--- config.mk ---
export PLATFORM = asap7
export DESIGN_NAME = match_bits_pipe
export DESIGN_NICKNAME = d
export VERILOG_FILES = /design/src/rtl/match_bits_pipe.sv
export SDC_FILE = /design/constraint.sdc
export NUM_CORES = 1
export LEC_CHECK = 0
export ABC_CLOCK_PERIOD_IN_PS = 640
export BUFFER_PORTS_ARGS = -buffer_cell BUFx4_ASAP7_75t_R
export CAP_MARGIN = 20
export CORE_MARGIN = 0.5
export CORE_UTILIZATION = 55
export CORNER = TC
export CTS_CLUSTER_SIZE = 16
export DETAILED_ROUTE_END_ITERATION = 16
export PLACE_DENSITY = 0.81
export SYNTH_ARGS = -nofsm -noshare
export SYNTH_HDL_FRONTEND = slang
export SYNTH_SLANG_ARGS = --single-unit
--- constraint.sdc ---
# times in ps, capacitances in fF
create_clock -name clk -period 640 [get_ports clk]
set_clock_uncertainty 20 [all_clocks]
set_input_delay 96 -clock clk [delete_from_list [all_inputs] [get_ports clk]]
set_output_delay 96 -clock clk [all_outputs]
set_load 5 [all_outputs]
--- src/rtl/match_bits_pipe.sv ---
// match_bits_pipe
//   Two-stage pipelined bitwise equality comparator for WIDTH-bit words.
//   Stage 1 registers the per-bit XNOR of a/b.
//   Stage 2 registers the match vector, its popcount and a full-match flag.
//   A saturating counter tallies words that did not fully match.
//
// Optional feature (macro MATCH_BITS_ERR_CAPTURE_EN):
//   The operands travel down the pipeline. The first mismatching word after
//   reset or clr is latched into err_a/err_b and err_valid is set (sticky).
//
// Ports
//   clk           in   rising-edge clock
//   rst           in   asynchronous reset, active-high
//   in_valid      in   a/b valid this cycle
//   a, b          in   operands, WIDTH bits
//   clr           in   synchronous clear of counter/flags (pipeline untouched)
//   out_valid     out  match/match_cnt/full_match valid (one cycle per word)
//   match         out  ~(a ^ b) of the sampled pair
//   match_cnt     out  number of set bits in match, PC_W bits
//   full_match    out  match is all ones
//   mismatch_cnt  out  saturating count of valid words with full_match == 0
//   mismatch_sat  out  sticky: mismatch_cnt reached all ones
//   err_valid     out  (feature only) a mismatching word has been captured
//   err_a, err_b  out  (feature only) operands of the captured word
module match_bits_pipe #(
    parameter int WIDTH = 8,
    parameter int CNT_W = 16,
    localparam int PC_W = $clog2(WIDTH + 1)
) (
    input  logic             clk,
    input  logic             rst,
    input  logic             in_valid,
    input  logic [WIDTH-1:0] a,
    input  logic [WIDTH-1:0] b,
    input  logic             clr,
    output logic             out_valid,
    output logic [WIDTH-1:0] match,
    output logic [PC_W-1:0]  match_cnt,
    output logic             full_match,
    output logic [CNT_W-1:0] mismatch_cnt,
`ifdef MATCH_BITS_ERR_CAPTURE_EN
    output logic             mismatch_sat,
    output logic             err_valid,
    output logic [WIDTH-1:0] err_a,
    output logic [WIDTH-1:0] err_b
`else
    output logic             mismatch_sat
`endif
);

    logic             v1;
    logic [WIDTH-1:0] m1;
    logic [PC_W-1:0]  pc1;
    logic [CNT_W-1:0] cnt_next;
    logic             bad_word;

    // Stage 1: m1 holds its value while no word is presented.
    always_ff @(posedge clk or posedge rst) begin
        if (rst) begin
            v1 <= 1'b0;
            m1 <= '0;
        end else begin
            v1 <= in_valid;
            if (in_valid) m1 <= ~(a ^ b);
        end
    end

    always_comb begin
        pc1 = '0;
        for (int unsigned i = 0; i < WIDTH; i++) begin
            pc1 = pc1 + PC_W'(m1[i]);
        end
    end

    // Stage 2: data outputs only move on a valid word, so they hold otherwise.
    always_ff @(posedge clk or posedge rst) begin
        if (rst) begin
            out_valid  <= 1'b0;
            match      <= '0;
            match_cnt  <= '0;
            full_match <= 1'b0;
        end else begin
            out_valid <= v1;
            if (v1) begin
                match      <= m1;
                match_cnt  <= pc1;
                full_match <= (m1 == {WIDTH{1'b1}});
            end
        end
    end

    // The counter looks at the registered stage-2 word, so it lags out_valid
    // by one cycle.
    assign bad_word = out_valid && !full_match;

    always_comb begin
        cnt_next = mismatch_cnt;
        if (bad_word && (mismatch_cnt != {CNT_W{1'b1}})) begin
            cnt_next = mismatch_cnt + CNT_W'(1);
        end
    end

    always_ff @(posedge clk or posedge rst) begin
        if (rst) begin
            mismatch_cnt <= '0;
            mismatch_sat <= 1'b0;
        end else if (clr) begin
            mismatch_cnt <= '0;
            mismatch_sat <= 1'b0;
        end else begin
            mismatch_cnt <= cnt_next;
            if (&cnt_next) mismatch_sat <= 1'b1;
        end
    end

`ifdef MATCH_BITS_ERR_CAPTURE_EN
    logic [WIDTH-1:0] a1, b1, a2, b2;

    always_ff @(posedge clk or posedge rst) begin
        if (rst) begin
            a1 <= '0;
            b1 <= '0;
            a2 <= '0;
            b2 <= '0;
        end else begin
            if (in_valid) begin
                a1 <= a;
                b1 <= b;
            end
            if (v1) begin
                a2 <= a1;
                b2 <= b1;
            end
        end
    end

    always_ff @(posedge clk or posedge rst) begin
        if (rst) begin
            err_valid <= 1'b0;
            err_a     <= '0;
            err_b     <= '0;
        end else if (clr) begin
            err_valid <= 1'b0;
            err_a     <= '0;
            err_b     <= '0;
        end else if (bad_word && !err_valid) begin
            err_valid <= 1'b1;
            err_a     <= a2;
            err_b     <= b2;
        end
    end
`endif

endmodule

==> summary.md, run 1 <==
| Metric | Value |
|---|---|
| First-pass DRT Iterations | `3` |
| Post-cts resize count | `0` |
| CTS Hold Buffers Added | `0` |
| Fin worst setup slack | `162 ps` |
| Asr flop ratio synth | `100%` |
| Final slew viol count | `0` |
| Clock slew seen by the registers of the worst setup and hold paths | `35 ps` |
| Setup crit end kind | `flop` |
| Synth Register Bits | `39` |
| Final Routed Wirelength | `475 um` |
| Cells after Synth | `214` |
| CP startpoint | `m1[1]` |
| GRT Overall Usage | `9.21%` |
| CTS buffer count | `5` |
| Cell row count | `27` |
| Crit path time final | `478 ps` |
| Grt M3 use | `20.6%` |
| Leakage | `28.0 nW` |
| Top FF cell, synth | `DFFASRHQNx1` |
| Worst Reg-to-Reg Cells | `9` |
| Fin. Hold Viols | `0` |
| Largest net degree at the start of global routing | `40` |
| Placement Setup Slack | `162 ps` |
| Area growth, synth to finish | `27.0%` |
| Most common cell after layout, fill and taps aside | `BUFx4` |
| Via count | `2063` |
| Vias in the first global route | `1947` |
| Post-CTS Setup Repair Bufs | `0` |
| Sequential area share after synthesis | `47.7%` |
| Mapped Avg Cell Area | `0.145 sq um` |
| Final ANT Viol Nets | `0` |
| First-pass GRT wire length | `804 um` |
| Core box area | `54.3 sq um` |
| Port buffer count | `50` |
| Final period util | `74.6%` |
| Worst-path cell chain | `FAx1 -> FAx1 -> INVx1 -> FAx1 -> INVx1 -> FAx1 -> OR5x1 -> AND3x1 -> AO21x1` |
| Most Frequent Cell on Critical Path | `FAx1` |
| Die height | `8.51 um` |
| Chip Width | `8.51 um` |
| Peak supply drop | `1.14 mV` |
| Grt M4 use | `2.81%` |
| CTS tree | `built` |
| Post-Syn Area | `31.0 sq um` |
| Routed WL per cell | `1.33 um` |
| Yosys Warn Count | `1` |
| CP Data Required Time | `670 ps` |
| Clk sinks | `39` |
| Total power | `168 uW` |
| Max clock buf depth | `2` |
| M2 Track Usage GR | `18.1%` |
| Worst setup endpoint | `match_cnt[2]` |
| FILL cells | `269` |
| Initial Utilization | `57.0%` |
| Root Driver | `BUFx2` |
| Commonest non-fill, non-tap cells in the layout | `50 x BUFx4, 44 x INVx1, 39 x DFFASRHQNx1, 39 x TIEHIx1, 17 x AO21x1` |
| Initial drt markers | `20` |
| DP Wirelength | `385 um` |
| Min-delay worst type | `input port to flop` |
| Global route hottest layer | `M3` |
| Crit Path Max Fanout | `3` |
| RePlAce Congestion | `0.598` |
| Status | `finished, final reports clean` |
| Max stage delay on crit path | `83 ps` |
| H-tree Lvls | `2` |
| CP arrival | `508 ps` |
| Startpoint type of the worst setup path | `flop` |
| Boundary Pins | `51` |
| Slowest CP cell | `DFFASRHQNx1` |
| Reg-to-reg slack, setup | `162 ps` |
| Maxcap violations | `0` |
| Die area | `72.3 sq um` |
| Grt ovf | `0` |
| Worst skew pair latency | `53 ps` |
| Least-Margin Pin Slew | `112 ps` |
| Crit path kind | `flop to flop` |
| RSZ-0062 raised after global routing | `no` |
| Via-to-Cell Ratio | `5.78` |
| Max Fclk | `2.09 GHz` |
| Slew Limit Headroom | `65.0%` |
| Cell variety after synth | `27` |
| Layout Nets | `326` |
| R2r endpoint | `match_cnt[2]` |
| Aggregate negative setup slack | `0 ps` |
| Pwr dens | `4270 mW/mm^2` |
| Worst r2r src | `m1[1]` |
| Diodes inserted | `0` |
| Setup-failing EPs final | `0` |
| Share of cells above drive strength 1 | `33.3%` |
| Drt drc | `0` |
registers in the layout (all words and copies together) (netlist names):
name,cells
mismatch_cnt,16
m1,8
out_valid,1
mismatch_sat,1
match,8
v1,1
match_cnt,4
cell usage after synthesis (all sizes together) (4+ instances only):
cell / count / share of area, %
INV: 44 / 6.2
DFFASRHQN: 39 / 48
AO21: 17 / 4.8
XNOR2: 15 / 7.9
NAND2: 12 / 3.4
AND2: 10 / 2.8
NOR2: 10 / 2.8
BUF: 8 / 2.1
OA21: 8 / 2.6
AND3: 6 / 1.7
OAI21: 6 / 2.3
OR3: 6 / 1.7
OR4: 6 / 2.1
FA: 4 / 2.6
NOR3: 4 / 2.1
OA211: 4 / 1.5
worst max-delay path: cells and delay by family, from the launching register on:
kind	cells	cell delay [ps]
fa+ha+maj	4	229
buf+inv	2	37
simple gates	2	83
compound gates	1	22
flops	1	83
per-layer routing:
| layer | part of all wire [%] | routed length, um |
|---|---|---|
| M7 | 0 | 0 |
| M6 | 0 | 0 |
| M5 | 3.4 | 16 |
| M4 | 9.9 | 47 |
| M3 | 54 | 257 |
| M2 | 32 | 154 |
area by class of cell:
class / count / area [sq um] / area share (%)
clock buffer: 6 / 0.437 / 1.11
inverter: 44 / 1.92 / 4.89
tap: 54 / 1.57 / 4.00
sequential: 39 / 14.8 / 37.6
tie: 39 / 1.71 / 4.34
multi-input combinational: 122 / 13.6 / 34.5
timing repair buffer: 51 / 5.19 / 13.2
clock inverter: 2 / 0.146 / 0.371
kinds of logic (layout without fill, tap and decap cells):
family,Yosys count,count (layout),share of synthesized area [%]
AO/OA/AOI/OAI,38,38,12.8
XOR/XNOR,16,16,8.38
adder cells (fa/ha/maj),4,4,2.64
buffers and inverters,52,103,8.33
flip-flops,39,39,47.7
other,1,39,0.141
AND/OR/NAND/NOR,64,64,20.0
power by group:
part,total (mW),switching [mW],internal [mW]
Sequential,0.0661,0.00552,0.0606
Combinational,0.0678,0.0349,0.0329
Clock,0.0342,0.0234,0.0108
metrics by stage:
step	std cells	instance area (sq um)	util, %	hold WS (ps)
2_1_floorplan	252	32.6	-	47.0
3_3_place_gp	349	38.8	71.3	49.2
3_5_place_dp	349	38.8	71.3	49.6
4_1_cts	357	39.3	72.4	30.1
5_1_grt	357	39.3	72.4	27.7
6_report	357	39.3	72.4	30.9
how the worst min path moves through the flow:
stage	slack, ps	from	depth (start not counted)	endpoint
after floorplan	47	match[4]	2	match[4]
after global placement	49	match[4]	2	match[4]
after detailed placement	50	match[7]	2	match[7]
after CTS	30	clr	2	mismatch_cnt[0]
after global routing	28	clr	2	mismatch_cnt[0]
final	31	clr	2	mismatch_cnt[0]
No activity file was read; power rests on OpenSTA's default activity.
==> run 2: changes to the inputs <==
--- a/config.mk
+++ b/config.mk
@@ -5,7 +5,7 @@
 export SDC_FILE = /design/constraint.sdc
 export NUM_CORES = 1
 export LEC_CHECK = 0
-export ABC_CLOCK_PERIOD_IN_PS = 640
+export ABC_CLOCK_PERIOD_IN_PS = 445
 export BUFFER_PORTS_ARGS = -buffer_cell BUFx4_ASAP7_75t_R
 export CAP_MARGIN = 20
 export CORE_MARGIN = 0.5
==> constraint.sdc (replaced) <==
# times in ps, capacitances in fF
create_clock -name clk -period 445 [get_ports clk]
set_clock_uncertainty 20 [all_clocks]
set_input_delay 66.75 -clock clk [delete_from_list [all_inputs] [get_ports clk]]
set_output_delay 66.75 -clock clk [all_outputs]
set_load 5 [all_outputs]
==> run 2 against run 1 <==
Against the previous run: the run now ends with negative setup slack unresolved; routed wire length increased by 2.5%; via count increased by 1.5%; first-iteration DRC count down 20%; die area did not move.
==> summary.md, run 2 (same netlist as run 1, synthesis figures left out) <==
| Metric | Value |
|---|---|
| Status | `finished with violations` |
| Violated checks | `negative setup slack` |
| CP bufs+invs | `4 (+2)` |
| Slew Limit Headroom | `64.5% (-0.46 points)` |
| CP top delay family | `adder cells` |
| Max FFs per register | `16 (unchanged)` |
| Largest net degree at the start of global routing | `40 (unchanged)` |
| Slowest CP cell | `FAx1` |
| Largest regs | `mismatch_cnt x16, m1 x8, match x8` |
| Root Driver | `BUFx2` |
| Final Routed Wirelength | `487 um (+2.5%)` |
| Via-to-Cell Ratio | `5.74 (-0.72%)` |
| Sw Ratio | `35.5% (-2.4 points)` |
| Die height | `8.51 um (unchanged)` |
| Worst Reg-to-Reg Cells | `11 (+2)` |
| Worst Hold End | `v1` |
| Diodes inserted | `0 (unchanged)` |
| CTS tree | `built` |
| First-pass GRT wire length | `832 um (+3.5%)` |
| Layout Nets | `334 (+2.5%)` |
| Vias in the first global route | `2054 (+5.5%)` |
| Min-delay worst type | `input port to flop` |
| Core box area | `54.3 sq um (unchanged)` |
| Hold path start | `in_valid` |
| Leakage | `29.3 nW (+4.5%)` |
| Post-Layout Inst Area | `40.3 sq um (+2.4%)` |
| GRT Overall Usage | `9.47% (+0.26 points)` |
| Initial drt markers | `16 (-20%)` |
| CP Data Required Time | `462 ps (-208 ps)` |
| Flop pwr share | `35.4% (-4.0 points)` |
| Worst-path cell chain | `FAx1 -> FAx1 -> INVx1 -> FAx1 -> INVx1 -> FAx1 -> BUFx3 -> INVx2 -> AO21x1 -> AND3x1 -> AO21x1` |
| Worst skew pair latency | `54 ps (about the same)` |
| Commonest non-fill, non-tap cells in the layout | `50 x BUFx4, 43 x INVx1, 39 x DFFASRHQNx1, 39 x TIEHIx1, 17 x AO21x1` |
| Max stage delay on crit path | `77 ps (-6 ps)` |
| Largest Register | `mismatch_cnt` |
| Cell row count | `27 (unchanged)` |
| Initial Utilization | `57.0% (unchanged)` |
| Share of cells above drive strength 1 | `35.4% (+2.0 points)` |
| Crit path time final | `453 ps (-24.6 ps)` |
| Max Fclk | `2.21 GHz (+5.4%)` |
| Internal power | `171 uW (+64%)` |
| Setup crit end kind | `flop` |
| Area growth, synth to finish | `30.0%` |
| DP Wirelength | `393 um (+2.1%)` |
| Peak supply drop | `2.02 mV (+78%)` |
| Clock slew seen by the registers of the worst setup and hold paths | `35 ps (about the same)` |
| Max clock buf depth | `2 (unchanged)` |
| Die area | `72.3 sq um (unchanged)` |
| Comb pwr share | `40.9% (+0.6 points)` |
| Routed WL per cell | `1.33 um (+0.28%)` |
| Grt ovf | `0 (unchanged)` |
| Post-DP Area | `39.3 sq um (+1.4%)` |
| Startpoint type of the worst setup path | `flop` |
| Most Frequent Cell on Critical Path | `FAx1` |
| Chip Width | `8.51 um (unchanged)` |
| Psw | `94.5 uW (+48%)` |
| Port buffer count | `50 (unchanged)` |
| Pwr dens | `6600 mW/mm^2 (+55%)` |
| Placement Setup Slack | `-5.67 ps (-168 ps)` |
| First-pass DRT Iterations | `2 (-1)` |
| CTS buffer count | `5 (unchanged)` |
| Final slew viol count | `0 (unchanged)` |
| Crit path kind | `flop to flop` |
| CP arrival | `470 ps (-37 ps)` |
| Clk sinks | `39 (unchanged)` |
| Setup-failing EPs final | `2 (+2)` |
| RePlAce Congestion | `0.591 (-1.1%)` |
| Boundary Pins | `51 (unchanged)` |
| RSZ-0062 raised after global routing | `yes` |
| Least-Margin Pin Slew | `114 ps (+1.49 ps)` |
| Via count | `2094 (+1.5%)` |
| Final period util | `102% (+27 points)` |
| Crit Path Max Fanout | `2 (-1)` |
| Most common cell after layout, fill and taps aside | `BUFx4` |
| Hold depth | `1 (-1)` |
| Clock share of power | `23.7% (+3.4 points)` |
| R2r endpoint | `match_cnt[2]` |
| Maxcap violations | `0 (unchanged)` |
| Final ANT Viol Nets | `0 (unchanged)` |
| Fin worst setup slack | `-8.01 ps (-170 ps)` |
| Fin. Hold Viols | `0 (unchanged)` |
| Reg-to-reg slack, setup | `-8 ps (-170 ps)` |
| Worst r2r src | `m1[1]` |
| H-tree Lvls | `2 (unchanged)` |
| Drt drc | `0 (unchanged)` |
## run 2: cell types whose count changed in the layout (fill, tap and decap cells not counted)
cell,before,now
BUFx10,0,1
BUFx3,1,8
BUFx8,0,1
INVx1,44,43
INVx2,0,1
INVx3,2,1
## run 2: power groups by stage
stage                     sequential (mW)  combinational [mW]  clock [mW]
after global placement             0.0966               0.106           0
after floorplan                    0.0961              0.0767           0
after global routing               0.0947               0.113      0.0662
after CTS                          0.0942               0.109      0.0635
after detailed placement           0.0968               0.108           0
final                              0.0941               0.109      0.0630
## run 2: area by class of cell
| class | instances | area (sq um) |
|---|---|---|
| clock buffers | 7 | 0.744 |
| clock inverters | 1 | 0.0729 |
| fillers | 318 | 14.1 |
| inverters | 44 | 1.94 |
| multi-input cells | 122 | 13.6 |
| flip-flops and latches | 39 | 14.8 |
| well taps | 54 | 1.57 |
| tie cells | 39 | 1.71 |
| repair buffers | 59 | 5.88 |
## run 2: stage by stage
| stage | total power, mW | std cells | hold WS [ps] | TNS (ps) | utilization (%) |
|---|---|---|---|---|---|
| after CTS | 0.266 | 363 | 0.327 | -13.5 | 73.8 |
| after global routing | 0.274 | 365 | 4.87 | -52.9 | 74.1 |
| after global placement | 0.203 | 355 | 49.1 | 0 | 72.3 |
| after floorplan | 0.173 | 252 | 36.4 | -2.59 | - |
| final | 0.266 | 365 | 9.16 | -9.02 | 74.1 |
| after detailed placement | 0.205 | 355 | 50.0 | -5.67 | 72.3 |
## run 2: worst max path at each step
stage	start	to	slack [ps]	cells past startpoint
after floorplan	m1[1]	match_cnt[2]	-2	9
after global placement	m1[1]	match_cnt[2]	12	11
after detailed placement	m1[1]	match_cnt[2]	-6	11
after CTS	m1[1]	match_cnt[2]	-10	11
after global routing	m1[1]	match_cnt[2]	-26	11
final	m1[1]	match_cnt[2]	-8	11
## run 2: what timing repair did
item                                    in CTS  in global routing
hold buffers                                 0                  1
gates resized for setup                      1                  0
endpoints found under the hold margin        0                  1
pin swaps                                    1                  1
endpoints found under the setup margin       2                  3
setup buffers                                0                  1
## run 2: metal layers
metal | GRT usage, % | vias to the layer above | wire (um)
M1 | - | 825 | -
M2 | 18.7 | 1112 | 159
M3 | 20.8 | 132 | 259
M4 | 3.23 | 25 | 49
M5 | 3.25 | 0 | 18
M6 | 0 | 0 | 0
M7 | 0 | - | 0
